[config.mk]
export PLATFORM = ihp-sg13g2
export DESIGN_NAME = issue_replay_buffer
export DESIGN_NICKNAME = d
export VERILOG_FILES = /design/src/rtl/issue_replay_buffer_pkg.sv /design/src/rtl/issue_replay_buffer_shifter.sv /design/src/rtl/issue_replay_buffer.sv
export SDC_FILE = /design/constraint.sdc
export NUM_CORES = 1
export LEC_CHECK = 0
export BUFFER_PORTS_ARGS = -buffer_cell sg13g2_buf_2
export CAP_MARGIN = 15
export CORE_AREA = 18 18 299 302
export DETAILED_ROUTE_END_ITERATION = 10
export DIE_AREA = 0 0 317 320
export PLACE_DENSITY = 0.63
export SYNTH_ARGS = -nofsm -noshare
export SYNTH_HDL_FRONTEND = slang
export SYNTH_SLANG_ARGS = --single-unit
export TNS_END_PERCENT = 100
[constraint.sdc]
create_clock -name clock -period 2.1 [get_ports clock]
set_clock_uncertainty 0.05 [all_clocks]
set_input_delay 0.63 -clock clock [delete_from_list [all_inputs] [get_ports clock]]
set_output_delay 0.63 -clock clock [all_outputs]
set_load 0.03 [all_outputs]
[src/rtl/issue_replay_buffer_pkg.sv]
// Shared ID-stage types for the issue/replay buffer: the ID/EX packet,
// forwarding-select encoding, the NOP packet constant and small helpers.
`ifndef ISSUE_REPLAY_BUFFER_PKG_SV
`define ISSUE_REPLAY_BUFFER_PKG_SV

package issue_replay_buffer_pkg;

    // Issue width; fixed because rollback is encoded as 0..WAYS in 2 bits.
    localparam int WAYS           = 3;
    localparam int RB_W           = 2;
    localparam int DEFAULT_PERF_W = 32;

    // Operand source chosen by the hazard-detection unit.
    typedef enum logic [1:0] {
        RS_REGFILE = 2'd0,
        RS_EX_FWD  = 2'd1,
        RS_MEM_FWD = 2'd2,
        RS_WB_FWD  = 2'd3
    } RS_SELECT;

    typedef struct packed {
        logic        valid;
        logic [31:0] pc;
        logic [31:0] inst;
        logic [4:0]  rd;
        RS_SELECT    rs1_select;
        RS_SELECT    rs2_select;
    } ID_EX_PACKET;

    // Bubble: invalid way carrying a canonical addi x0,x0,0 encoding.
    localparam ID_EX_PACKET NOP_ID_EX_PACKET = '{
        valid:      1'b0,
        pc:         32'h0000_0000,
        inst:       32'h0000_0013,
        rd:         5'd0,
        rs1_select: RS_REGFILE,
        rs2_select: RS_REGFILE
    };

    // True when at least one way of a bundle holds a real instruction.
    function automatic logic any_valid(input ID_EX_PACKET bundle [WAYS]);
        logic found;
        found = 1'b0;
        for (int i = 0; i < WAYS; i++) begin
            found = found | bundle[i].valid;
        end
        return found;
    endfunction

endpackage

`endif

[src/rtl/issue_replay_buffer_shifter.sv]
// Combinational way selector: masks the annotated bundle down to the ways
// that may issue this cycle and packs the rolled-back ways into the lowest
// slots so they replay next cycle in their original order.
`ifndef ISSUE_REPLAY_BUFFER_SHIFTER_SV
`define ISSUE_REPLAY_BUFFER_SHIFTER_SV

module bundle_shifter
    import issue_replay_buffer_pkg::*;
(
    input  ID_EX_PACKET      det_bundle   [WAYS],
    input  ID_EX_PACKET      cur_bundle   [WAYS],
    input  logic [RB_W-1:0]  rollback,
    output ID_EX_PACKET      issue_bundle [WAYS],
    output ID_EX_PACKET      rem_bundle   [WAYS]
);

    // Issue the oldest WAYS-rollback ways; shift the youngest rollback ways down.
    always_comb begin
        // NOTE: every output gets a default first so no branch of the case
        // leaves one unassigned and infers a latch.
        for (int i = 0; i < WAYS; i++) begin
            issue_bundle[i] = NOP_ID_EX_PACKET;
            rem_bundle[i]   = NOP_ID_EX_PACKET;
        end
        case (rollback)
            2'd0: begin
                for (int i = 0; i < WAYS; i++) begin
                    issue_bundle[i] = det_bundle[i];
                end
            end
            2'd1: begin
                issue_bundle[0] = det_bundle[0];
                issue_bundle[1] = det_bundle[1];
                rem_bundle[0]   = cur_bundle[2];
            end
            2'd2: begin
                issue_bundle[0] = det_bundle[0];
                rem_bundle[0]   = cur_bundle[1];
                rem_bundle[1]   = cur_bundle[2];
            end
            default: begin
                // Full stall: nothing issues, the whole bundle is retained.
                for (int i = 0; i < WAYS; i++) begin
                    rem_bundle[i] = cur_bundle[i];
                end
            end
        endcase
    end

endmodule

`endif

[src/rtl/issue_replay_buffer.sv]
// Holds the decoded 3-way bundle in ID, issues the ways the hazard unit
// allows, replays the rolled-back remainder and back-pressures decode until
// the bundle has fully drained. Also counts replay cycles for perf.
`ifndef ISSUE_REPLAY_BUFFER_SV
`define ISSUE_REPLAY_BUFFER_SV

module issue_replay_buffer
    import issue_replay_buffer_pkg::*;
#(
    parameter int PERF_W = DEFAULT_PERF_W
) (
    input  logic              clock,
    input  logic              reset,
    input  ID_EX_PACKET       dec_packet   [WAYS],
    input  logic              dec_valid,
    output logic              dec_ready,
    input  logic              squash,
    output ID_EX_PACKET       cur_packet   [WAYS],
    input  ID_EX_PACKET       det_packet   [WAYS],
    input  logic [RB_W-1:0]   rollback,
    output ID_EX_PACKET       issue_packet [WAYS],
    output logic [PERF_W-1:0] replay_cycles
);

    ID_EX_PACKET cur_q [WAYS];
    ID_EX_PACKET rem   [WAYS];

    bundle_shifter u_shifter (
        .det_bundle   (det_packet),
        .cur_bundle   (cur_q),
        .rollback     (rollback),
        .issue_bundle (issue_packet),
        .rem_bundle   (rem)
    );

    assign cur_packet = cur_q;

    // Accept a new bundle only once nothing valid is left to replay.
    assign dec_ready = !squash && !any_valid(rem);

    // Bundle register and replay counter; reset > squash > accept > drain > replay.
    always_ff @(posedge clock) begin
        // NOTE: non-blocking assignments so every update here sees the
        // pre-edge values of cur_q and replay_cycles.
        if (reset) begin
            for (int i = 0; i < WAYS; i++) begin
                cur_q[i] <= NOP_ID_EX_PACKET;
            end
            replay_cycles <= '0;
        end else begin
            if (squash) begin
                for (int i = 0; i < WAYS; i++) begin
                    cur_q[i] <= NOP_ID_EX_PACKET;
                end
            end else if (dec_ready && dec_valid) begin
                cur_q <= dec_packet;
            end else if (dec_ready) begin
                for (int i = 0; i < WAYS; i++) begin
                    cur_q[i] <= NOP_ID_EX_PACKET;
                end
            end else begin
                cur_q <= rem;
            end

            if (!squash && (rollback != '0) && any_valid(cur_q)) begin
                replay_cycles <= replay_cycles + PERF_W'(1);
            end
        end
    end

endmodule

`endif

; After elaboration in Yosys (flattened, before gate mapping)
; Cells that the tools add are included.
[word_totals]
register_bits = 254
latchBits = 0
ramBits = 0
mem_bits_ro = 0
in_bits = 450
out_inout_bits = 477
wordCells = 48
memories = 0
[op_classes]
add_sub_neg = 1
mul = 0
div = 0
n_lt_le_gt_ge = 0
n_eq_ne = 2
n_shift = 0
n_mux = 8
n_bitwise = 4
reduce_logical = 14
[ops]
columns = op, n
row1 = two-way mux 222 bit, 2
row2 = two-way mux 74 bit, 4
row3 = case mux 74 bit (3 select lines), 1
row4 = case mux 74 bit (2 select lines), 1
row5 = "adder 32 x 1 -> 32 bit, second input constant", 1
row6 = nonzero test 5 bit, 1
row7 = logical AND 1 bit, 4
row8 = bitwise OR 1 bit, 4
row9 = nonzero test 4 bit, 1
row10 = OR reduction 2 bit, 2
row11 = nonzero test 3 bit, 1
row12 = OR reduction 3 bit, 1
row13 = "== test 2 x 1 -> 1 bit, second input constant", 1
row14 = "== test 2 bit, second input constant", 1
row15 = zero test 1 bit, 2
row16 = zero test 2 bit, 1
row17 = nonzero test 2 bit, 1

; Depth between registers and ports, before layout
; Gate-level depths: netlist of the first run.
[depth]
word_depth = 9
depth_mapped = 12
depth_no_buf = 7

; Hierarchy
; Synthesis of the first run repeated with hierarchy kept, for this count alone.
[unflattened]
cells_unflattened = 1909
area_unflattened_um2 = 29705.4
[modules_own_cells]
columns = mod, instances, cells_per_inst, area_per_inst_um2, seq_area_each_um2
row1 = issue_replay_buffer, 1, 1161, 20335.8, 12443.2
row2 = bundle_shifter, 1, 748, 9369.6, 0.0

; Least setup slack after synthesis of the first run
; No wires, ideal clock.
[synth_path]
kind = input to output
startpoint = in rollback[1]
endpoint = out issue_packet[100] (netlist name)
arrival_ns = 1.433
required_ns = 1.420
setup_slack_ns = -0.013
stages = 6
n_path_buf = 5
path_cell_list = buf_2 > buf_2 > buf_1 > buf_2 > buf_1 > nor2b_1
[synth_rtl]
columns = item, line_no
row1 = start: declaration, issue_replay_buffer.sv:20  ; input logic [RB_W-1:0] rollback,
row2 = end: declaration, issue_replay_buffer.sv:21  ; output ID_EX_PACKET issue_packet [WAYS],

==> flow_metrics.tcl, run 1 <==
set metrics [dict create \
    critPathLaunchType "input port" \
    routed_wirelength_um 105000 \
    worst_slack_ns 0.0533 \
    clock-root-buffer "buf_16" \
    insertion_delay_ns 0.26 \
    hold_viol_final 0 \
    r2r_end "cur_packet[187]$_SDFFE_PP0P_" \
    p_leak_nw 2740 \
    grtUsagemetal3_pct 20.0 \
    rows 74 \
    die_h_um 320 \
    core_area_mm2 0.0784 \
    finalCriticalPeriod_ns 2.05 \
    synth_seq_cells 254 \
    place.gp.congestion 0.803 \
    clkTransAtPathRegs_ns 0.02 \
    start_util_pct 32.2 \
    cts.sinks 254 \
    htree_levels 3 \
    min_to "cur_packet[167]$_SDFFE_PP0P_" \
    ant_nets 0 \
    drt_iter0_drc 1407 \
    post_drt_wl_per_cell_um 35.4 \
    clock_path_buffers 3 \
    n_tap_cell 0 \
    drv_fanout 0 \
    cts_hold_buffers 0 \
    final_cells 2955 \
    grt_util_metal2_pct 31.6 \
    synth_top_cell_area_share_pct 49.3 \
    top_usage_layer "Metal2" \
    cp.arrival_ns 1.37 \
    crit_path_cell_trace "buf_4 -> nor2_2 -> buf_8 -> buf_8 -> buf_1 -> and2_1 -> buf_2" \
    yosys.area.top_type "dfrbpq_1" \
    ir_drop_uv 19300 \
    hold_start "cur_packet[167]$_SDFFE_PP0P_" \
    outcome "finished clean" \
    avgSynthCellArea_um2 15.6 \
    worstPathRequired_ns 1.42 \
    rrSetupSlack_ns 0.44 \
    dr_total_vias 16759 \
    cpMostUsedCell "buf_8" \
    finalNetCount 3406 \
    cts_buffers 41 \
    slew-limit-headroom_pct 84.3 \
    fmax_mhz 489 \
    worst_slew_pin_slew_ns 0.394 \
    synthTopCellsByArea "dfrbpq_1 (49%), o21ai_1 (8.3%), a21oi_1 (5.9%)" \
    dp.cells 2909 \
    crit_type "in -> out" \
    hold_depth 2 \
    drv_slew 0 \
    dp_hpwl_um 90400 \
    vias_per_cell 5.67 \
    yosys_warnings 1 \
    drt_drc_violations_left 0 \
    synth.cell_area_mm2 0.0252 \
    whs_ns 0.283 \
    period_share_pct 97.5 \
    place_ws_ns -0.0780 \
    finalSetupViolCount 0 \
    powerDensity_mw_per_mm2 337 \
    min_path_type "reg -> reg" \
    r2r-start "cur_packet[73]$_SDFF_PP0_" \
    io_buffer_count 926 \
    synthCells 1613 \
    drtPass1Iterations 5 \
    ios 927 \
    critPathMaxFanout 8 \
    end_kind "primary output" \
    critPathTopFamily "buffers and inverters" \
    grt_pass1_wl_um 144000 \
    grt-ovfl-total 0 \
    die_x_um 317 \
    die_area_mm2 0.101 \
    cts_tree "built" \
    cp_slowest_cell "buf_2" \
    grt_pass1_vias 16517 \
    total_power_mw 13.0 \
    synth_ff_type "dfrbpq_1" \
    synth_cell_types 33 \
    antenna_found_initial 0 \
    cap_violations 0 \
    path_buf_inv 5 \
    reg2regPathDepth 8 \
    area.growth.synth_to_final_pct 52.8 \
    drive_gt1_share_pct 35.7 \
    diodes 0 \
    yosysSeqAreaShare_pct 49.3 \
    globalRoutemetal4Util_pct 1.22 \
    cp_slowest_stage_delay_ns 0.13 \
    grt_max_degree 11 \
    grtUsageTotal_pct 12.9 \
]
[how the worst max path moves through the flow]
| stage | endpoint | from | cells after the start |
|---|---|---|---|
| floorplan | issue_packet[100] | rollback[1] | 6 |
| global route | issue_packet[39] | rollback[1] | 7 |
| global placement | issue_packet[168] | rollback[0] | 7 |
| CTS | issue_packet[220] | rollback[0] | 7 |
| detailed placement | cur_packet[175]$_SDFFE_PP0P_ | rollback[0] | 9 |
| finish | issue_packet[62] | rollback[1] | 7 |
[worst register-to-register path, stage delays in order (launching register included)]
cell and delay [ns]:
dfrbpq_1 0.23, nor3_1 0.26, nor2b_1 0.21, nand2b_1 0.17, buf_8 0.13, buf_1 0.20, buf_1 0.13, o21ai_1 0.06
nor3_1 0.09
[through the flow]
stage	setup TNS (ns)	utilization (%)	cell area, um^2
3_5_place_dp	-3.63	46.6	36600
6_report	0	49.2	38500
2_1_floorplan	-0.673	-	27100
5_1_grt	-0.00738	49.2	38500
4_1_cts	0	49.0	38400
3_3_place_gp	-1.05	46.6	36600
[layout make-up]
| cell class | instances | area (um^2) |
|---|---|---|
| inverters | 10 | 59.9 |
| clock inverters | 1 | 7.26 |
| repair buffers | 1217 | 11200 |
| flip-flops and latches | 254 | 12400 |
| tie cells | 254 | 1840 |
| clock buffers | 41 | 1860 |
| fillers | 4649 | 39900 |
| multi-input cells | 1178 | 11100 |
[where the power goes]
group	internal (mW)	switching, mW
clock network	2.85	1.52
logic	0.740	1.10
registers	6.70	0.0697
total	10.3	2.69
[what timing repair did]
item,in CTS,in global routing
setup buffers,1,2
endpoints found under the setup margin,103,74
gates resized for setup,3,8
endpoints found under the hold margin,0,0
pin swaps,1,1
[flip-flops by register name, summed over array words and instances, names as in the netlist]
signal / count
cur_packet: 222
replay_cycles: 32
[cell usage in the layout, fill, tap and decap left out]
master    netlist  routed
buf_2          43     955
dfrbpq_1      254     254
tiehi           1     254
o21ai_1       230     230
buf_1         107     211
a21oi_1       165     165
and2_1        147     147
nor2_1        106     106
nand2_1        88      88
or2_1          75      75
a22oi_1        75      75
nor2b_1        74      74
nor3_1         72      72
a221oi_1       70      70
buf_16          0      42
buf_8          16      28
buf_4           4      22
xor2_1         15      15
nand3_1        13      13
nand4_1        10      10
or3_1          10      10
inv_1           9       9
nand2b_1        8       8
xnor2_1         5       5
nand3b_1        4       4
nor4_2          2       2
nor3_2          2       2
mux2_1          2       2
nor2_2          1       1
a21o_1          1       1
inv_4           1       1
and4_1          1       1
or3_2           1       1
and3_1          1       1
inv_2           0       1
[cells in the mapped netlist, types with 2 or more instances]
cell type / instances
a21oi_1: 165
or3_1: 10
dfrbpq_1: 254
nor2_1: 106
nand2b_1: 8
nor3_2: 2
or2_1: 75
a221oi_1: 70
xor2_1: 15
nand3_1: 13
nor4_2: 2
a22oi_1: 75
nor2b_1: 74
nand3b_1: 4
nor3_1: 72
buf_8: 16
and2_1: 147
buf_2: 43
inv_1: 9
nand4_1: 10
o21ai_1: 230
buf_4: 4
nand2_1: 88
mux2_1: 2
xnor2_1: 5
buf_1: 107
[metal layers]
| metal | vias up | routed length (um) |
|---|---|---|
| Metal5 | - | 20 |
| Metal4 | 8 | 5810 |
| Metal3 | 590 | 45700 |
| Metal2 | 7861 | 53000 |
| Metal1 | 8300 | - |
[cell families after synthesis]
family / synth area share [%]
simple gates: 21.2
compound gates: 21.5
flops: 49.3
buf+inv: 6.59
xor+xnor: 1.15
mux: 0.144
other cells: 0.0288
Note: power is estimated with default switching activity, not from simulation.
==> inputs of run 2 (changes only) <==
--- a/config.mk
+++ b/config.mk
@@ -10,7 +10,7 @@
 export CORE_AREA = 18 18 299 302
 export DETAILED_ROUTE_END_ITERATION = 10
 export DIE_AREA = 0 0 317 320
-export PLACE_DENSITY = 0.63
+export PLACE_DENSITY = 0.67
 export SYNTH_ARGS = -nofsm -noshare
 export SYNTH_HDL_FRONTEND = slang
 export SYNTH_SLANG_ARGS = --single-unit
==> run 2 against run 1 <==
Against the previous run: sequential power is essentially flat; design area grew 0.20%; clock power is essentially flat; sequential cell count is the same; total power is essentially flat; register-to-register slack lost 0.11 ns; core utilization grew 0.10 points; sequential share of layout area shrank 0.065 points; largest power group unchanged; highest routed layer unchanged.
==> flow_metrics.tcl, run 2 (synthesized netlist as in run 1, its figures left out) <==
set metrics [dict create \
    finalSetupViolCount 0 \
    slew-limit-headroom_pct 85.9 \
    p_int_mw 10.3 \
    reg2regPathDepth 12 \
    critPathMaxFanout 8 \
    routed_wirelength_um 104000 \
    vias_per_cell 5.67 \
    cap_violations 0 \
    cts_tree "built" \
    cp-startpoint "rollback[0]" \
    die_x_um 317 \
    hold_viol_final 0 \
    grt_pass1_vias 16956 \
    final_common_cell "buf_2" \
    period_share_pct 97.3 \
    diodes 0 \
    finalNetCount 3420 \
    core_area_mm2 0.0784 \
    rrSetupSlack_ns 0.33 \
    drv_fanout 0 \
    grtUsageTotal_pct 12.8 \
    dp_hpwl_um 90000 \
    dr_total_vias 16849 \
    placed_cell_area_mm2 0.0367 \
    whs_ns 0.278 \
    critPathLaunchType "input port" \
    rows 74 \
    crit_type "in -> out" \
    grt_pass1_wl_um 145000 \
    power.share.combinational_pct 14.2 \
    area.growth.synth_to_final_pct 53.1 \
    clock_path_buffers 3 \
    drt_iter0_drc 1335 \
    largest_register_ff_count 222 \
    regArea_mm2 0.0124 \
    cp.arrival_ns 1.36 \
    rsz0062_at_grt "no" \
    drt_drc_violations_left 0 \
    powerDensity_mw_per_mm2 336 \
    min_path_type "reg -> reg" \
    n_tap_cell 0 \
    net-switching-power_mw 2.68 \
    p_seq_share_pct 52.2 \
    ant_nets 0 \
    r2r-start "cur_packet[73]$_SDFF_PP0_" \
    htree_levels 3 \
    end_kind "primary output" \
    multi_input_area_mm2 0.0111 \
    cts_buffers 41 \
    critPathCapture "issue_packet[20]" \
    clock-root-buffer "buf_16" \
    crit_path_cell_trace "buf_2 -> nor2_2 -> buf_8 -> buf_2 -> buf_2 -> and2_1 -> buf_2" \
    switching_share_pct 20.7 \
    grt-ovfl-total 0 \
    final_cell_mix "buf_2 (986), dfrbpq_1 (254), tiehi (254), o21ai_1 (230), buf_1 (200)" \
    insertion_delay_ns 0.26 \
    cp_slowest_stage_delay_ns 0.13 \
    io_buffer_count 926 \
    nFillCells 4630 \
    antenna_found_initial 0 \
    grt_max_degree 9 \
    clkTransAtPathRegs_ns 0.02 \
    outcome "finished clean" \
    finalCriticalPeriod_ns 2.04 \
    drtPass1Iterations 5 \
    die_area_mm2 0.101 \
    cts.sinks 254 \
    final_area_mm2 0.0386 \
    ir_drop_uv 8940 \
    die_h_um 320 \
    fmax_mhz 489 \
    cp_slowest_cell "buf_2" \
    post_drt_wl_per_cell_um 35.1 \
    start_util_pct 32.2 \
    worst_slew_pin_slew_ns 0.354 \
    r2r_end "cur_packet[144]$_SDFFE_PP0P_" \
    place.gp.congestion 0.784 \
    worstPathRequired_ns 1.42 \
    p_leak_nw 2750 \
    cpMostUsedCell "buf_2" \
    drv_slew 0 \
    clockPowerShare_pct 33.6 \
    worst_slack_ns 0.0567 \
    drive_gt1_share_pct 36.4 \
    place_ws_ns -0.0721 \
    ios 927 \
]
[run 2: layout make-up]
cell class,count,share of cell area (%)
Clock buffer,41,4.82
Clock inverter,1,0.0188
Inverter,10,0.155
Multi-Input combinational cell,1178,28.8
Sequential cell,254,32.2
Tie cell,254,4.77
Timing Repair Buffer,1231,29.2
[run 2: power groups by stage]
| stage | clock network, mW | registers [mW] | logic (mW) |
|---|---|---|---|
| 3_3_place_gp | 0 | 6.81 | 1.80 |
| 3_5_place_dp | 0 | 6.82 | 1.82 |
| 5_1_grt | 4.59 | 6.77 | 1.98 |
| 4_1_cts | 4.41 | 6.76 | 1.83 |
| 2_1_floorplan | 0 | 6.91 | 0.830 |
| 6_report | 4.35 | 6.77 | 1.85 |
[run 2: what timing repair did]
| item | in CTS | in global routing |
|---|---|---|
| hold buffers | 0 | 0 |
| setup buffers | 1 | 4 |
| gates resized for setup | 3 | 5 |
| setup endpoints to repair | 71 | 50 |
| pin swaps | 1 | 0 |
| hold endpoints to repair | 0 | 0 |
[run 2: worst min-delay path by stage]
stage | to | from | slack, ns | depth (start not counted)
2_1_floorplan | replay_cycles[27]$_SDFFE_PP0P_ | replay_cycles[27]$_SDFFE_PP0P_ | 0.34 | 2
3_3_place_gp | cur_packet[157]$_SDFFE_PP1P_ | cur_packet[157]$_SDFFE_PP1P_ | 0.27 | 2
3_5_place_dp | cur_packet[161]$_SDFFE_PP1P_ | cur_packet[161]$_SDFFE_PP1P_ | 0.27 | 2
4_1_cts | replay_cycles[26]$_SDFFE_PP0P_ | replay_cycles[26]$_SDFFE_PP0P_ | 0.28 | 2
5_1_grt | cur_packet[201]$_SDFFE_PP0P_ | cur_packet[201]$_SDFFE_PP0P_ | 0.30 | 2
6_report | cur_packet[161]$_SDFFE_PP1P_ | cur_packet[161]$_SDFFE_PP1P_ | 0.28 | 2
[run 2: metrics by stage]
step	total power, mW	TNS (ns)	cells	utilization, %
after floorplan	7.74	-0.673	1866	-
after global placement	8.61	-0.655	2921	46.8
after detailed placement	8.64	-1.80	2922	46.8
after CTS	13.0	0	2965	49.2
after global routing	13.3	0	2969	49.3
final	13.0	0	2969	49.3
[run 2: metal layers]
metal / GRT usage (%) / wire, um / part of all wire [%] / vias to the layer above
Metal2: 30.6 / 52500 / 50 / 7928
Metal3: 20.3 / 46300 / 44 / 595
Metal1: - / - / - / 8324
Metal5: 0 / 11 / 0.011 / -
Metal4: 1.48 / 5540 / 5.3 / 2
[run 2: worst max-delay path: cells and delay by family]
kind | cells | cell delay, ns
buffers and inverters | 5 | 0.55
and+or+nand+nor | 2 | 0.19
==> inputs of run 3 (changes only) <==
--- a/config.mk
+++ b/config.mk
@@ -7,10 +7,10 @@
 export LEC_CHECK = 0
 export BUFFER_PORTS_ARGS = -buffer_cell sg13g2_buf_2
 export CAP_MARGIN = 15
-export CORE_AREA = 18 18 299 302
+export CORE_AREA = 17 17 298 301
 export DETAILED_ROUTE_END_ITERATION = 10
-export DIE_AREA = 0 0 317 320
-export PLACE_DENSITY = 0.67
+export DIE_AREA = 0 0 315 318
+export PLACE_DENSITY_LB_ADDON = 0.1
 export SYNTH_ARGS = -nofsm -noshare
 export SYNTH_HDL_FRONTEND = slang
 export SYNTH_SLANG_ARGS = --single-unit
==> run 3 against run 2 <==
Against the previous run: clock-buffer cell count unchanged; combinational power about the same; hold slack about the same; non-clock buffer count unchanged; register-to-register slack better by 0.11 ns; cell count unchanged; via count down 1.9%; global-route usage down 0.13 points; core utilization up 0.38 points; sequential share of layout area down 0.25 points; clock power about the same.
==> flow_metrics.tcl, run 3 (synthesized netlist as in run 1, its figures left out) <==
set metrics [dict create \
    drv_fanout 0 \
    cts_tree "built" \
    clock_path_buffers 3 \
    place.gp.congestion 0.665 \
    worst_slew_pin_slew_ns 0.406 \
    cts_buffers 41 \
    htree_levels 3 \
    final_area_mm2 0.0389 \
    post-route-util_pct 49.6 \
    clkTransAtPathRegs_ns 0.02 \
    hold_viol_final 0 \
    grt_max_degree 9 \
    rsz0062_at_grt "no" \
    finalNetCount 3420 \
    finalCriticalPeriod_ns 2.05 \
    powerDensity_mw_per_mm2 334 \
    grt-ovfl-total 0 \
    placed_cell_area_mm2 0.0370 \
    cts.sinks 254 \
    diodes 0 \
    critPathTopFamily "buffers and inverters" \
    whs_ns 0.278 \
    end_kind "primary output" \
    outcome "finished clean" \
    min_path_type "reg -> reg" \
    ir_drop_uv 10300 \
    grtUsageTotal_pct 12.6 \
    place_ws_ns -0.0693 \
    antenna_found_initial 0 \
    drtPass1Iterations 5 \
    die_area_mm2 0.100 \
    worstPathRequired_ns 1.42 \
    drv_slew 0 \
    vias_per_cell 5.57 \
    ios 927 \
    start_util_pct 32.2 \
    cp_slowest_stage_delay_ns 0.16 \
    grt_pass1_wl_um 141000 \
    finalSetupViolCount 0 \
    final_cell_mix "buf_2 (976), dfrbpq_1 (254), tiehi (254), o21ai_1 (230), buf_1 (189)" \
    dp_hpwl_um 87800 \
    fmax_mhz 488 \
    p_leak_nw 2710 \
    rows 74 \
    core_area_mm2 0.0784 \
    cpMostUsedCell "buf_2" \
    crit_type "in -> out" \
    slew-limit-headroom_pct 83.8 \
    dr_total_vias 16529 \
    critPathLaunchType "input port" \
    clock-root-buffer "buf_16" \
    die_x_um 315 \
    routed_wirelength_um 102000 \
    area.growth.synth_to_final_pct 54.3 \
    n_tap_cell 0 \
    drive_gt1_share_pct 36.8 \
    cap_violations 0 \
    final_common_cell "buf_2" \
    largest_register_ff_count 222 \
    die_h_um 318 \
    post_drt_wl_per_cell_um 34.5 \
    crit_path_cell_trace "buf_2 -> buf_4 -> buf_8 -> buf_2 -> nor2b_1 -> buf_2" \
    insertion_delay_ns 0.26 \
    ant_nets 0 \
    io_buffer_count 926 \
    cp.arrival_ns 1.37 \
    cp_slowest_cell "buf_2" \
    drt_drc_violations_left 0 \
    period_share_pct 97.7 \
    grt_pass1_vias 16807 \
    path_buf_inv 5 \
    critPathMaxFanout 8 \
    worst_slack_ns 0.0490 \
    drt_iter0_drc 1077 \
]
==> run 3: tightest hold or removal path: stages (launching register included) <==
cell      delay, ns
dfrbpq_1       0.19
o21ai_1        0.05
a21oi_1        0.05
==> run 3: final timing paths <==
check,startpoint,endpoint,slack (ns),cells past startpoint
worst max register to register,cur_packet[73]$_SDFF_PP0_,cur_packet[56]$_SDFFE_PP0P_,0.44,10
worst max-delay path,rollback[1],issue_packet[143],0.05,6
worst min-delay path,replay_cycles[27]$_SDFFE_PP0P_,replay_cycles[27]$_SDFFE_PP0P_,0.28,2
worst min register to register,replay_cycles[27]$_SDFFE_PP0P_,replay_cycles[27]$_SDFFE_PP0P_,0.28,2
==> run 3: final cells by class <==
type                       instances  area [um^2]
clock inverter                     1         7.26
fill                            4736        39500
tie                              254         1840
clock buffer                      41         1860
timing repair buffer            1231        11600
sequential                       254        12400
multi-input combinational       1178        11100
inverter                          10         59.9
==> run 3: where the power goes <==
group / internal [mW] / switching (mW)
Clock: 2.85 / 1.51
Combinational: 0.768 / 1.10
Sequential: 6.70 / 0.0684
Total: 10.3 / 2.68
==> run 3: per-stage QoR <==
step / power, mW / setup TNS (ns) / instances
after floorplan: 7.74 / -0.673 / 1866
after global placement: 8.65 / -0.477 / 2924
after detailed placement: 8.66 / -2.47 / 2926
after CTS: 13.0 / 0 / 2969
after global routing: 13.4 / 0 / 2969
final: 13.0 / 0 / 2969
==> run 3: routing by layer <==
layer / routed length [um] / vias to the layer above / GRT usage, %
Metal5: 12 / - / 0
Metal4: 3190 / 2 / 0.431
Metal1: - / 8322 / -
Metal3: 48300 / 433 / 21.4
Metal2: 50900 / 7772 / 29.4
==> run 3: repair_timing <==
item	CTS	global route
hold buffers	0	0
setup buffers	1	0
gates resized for setup	5	4
pin swaps	1	0
setup endpoints to repair	19	32
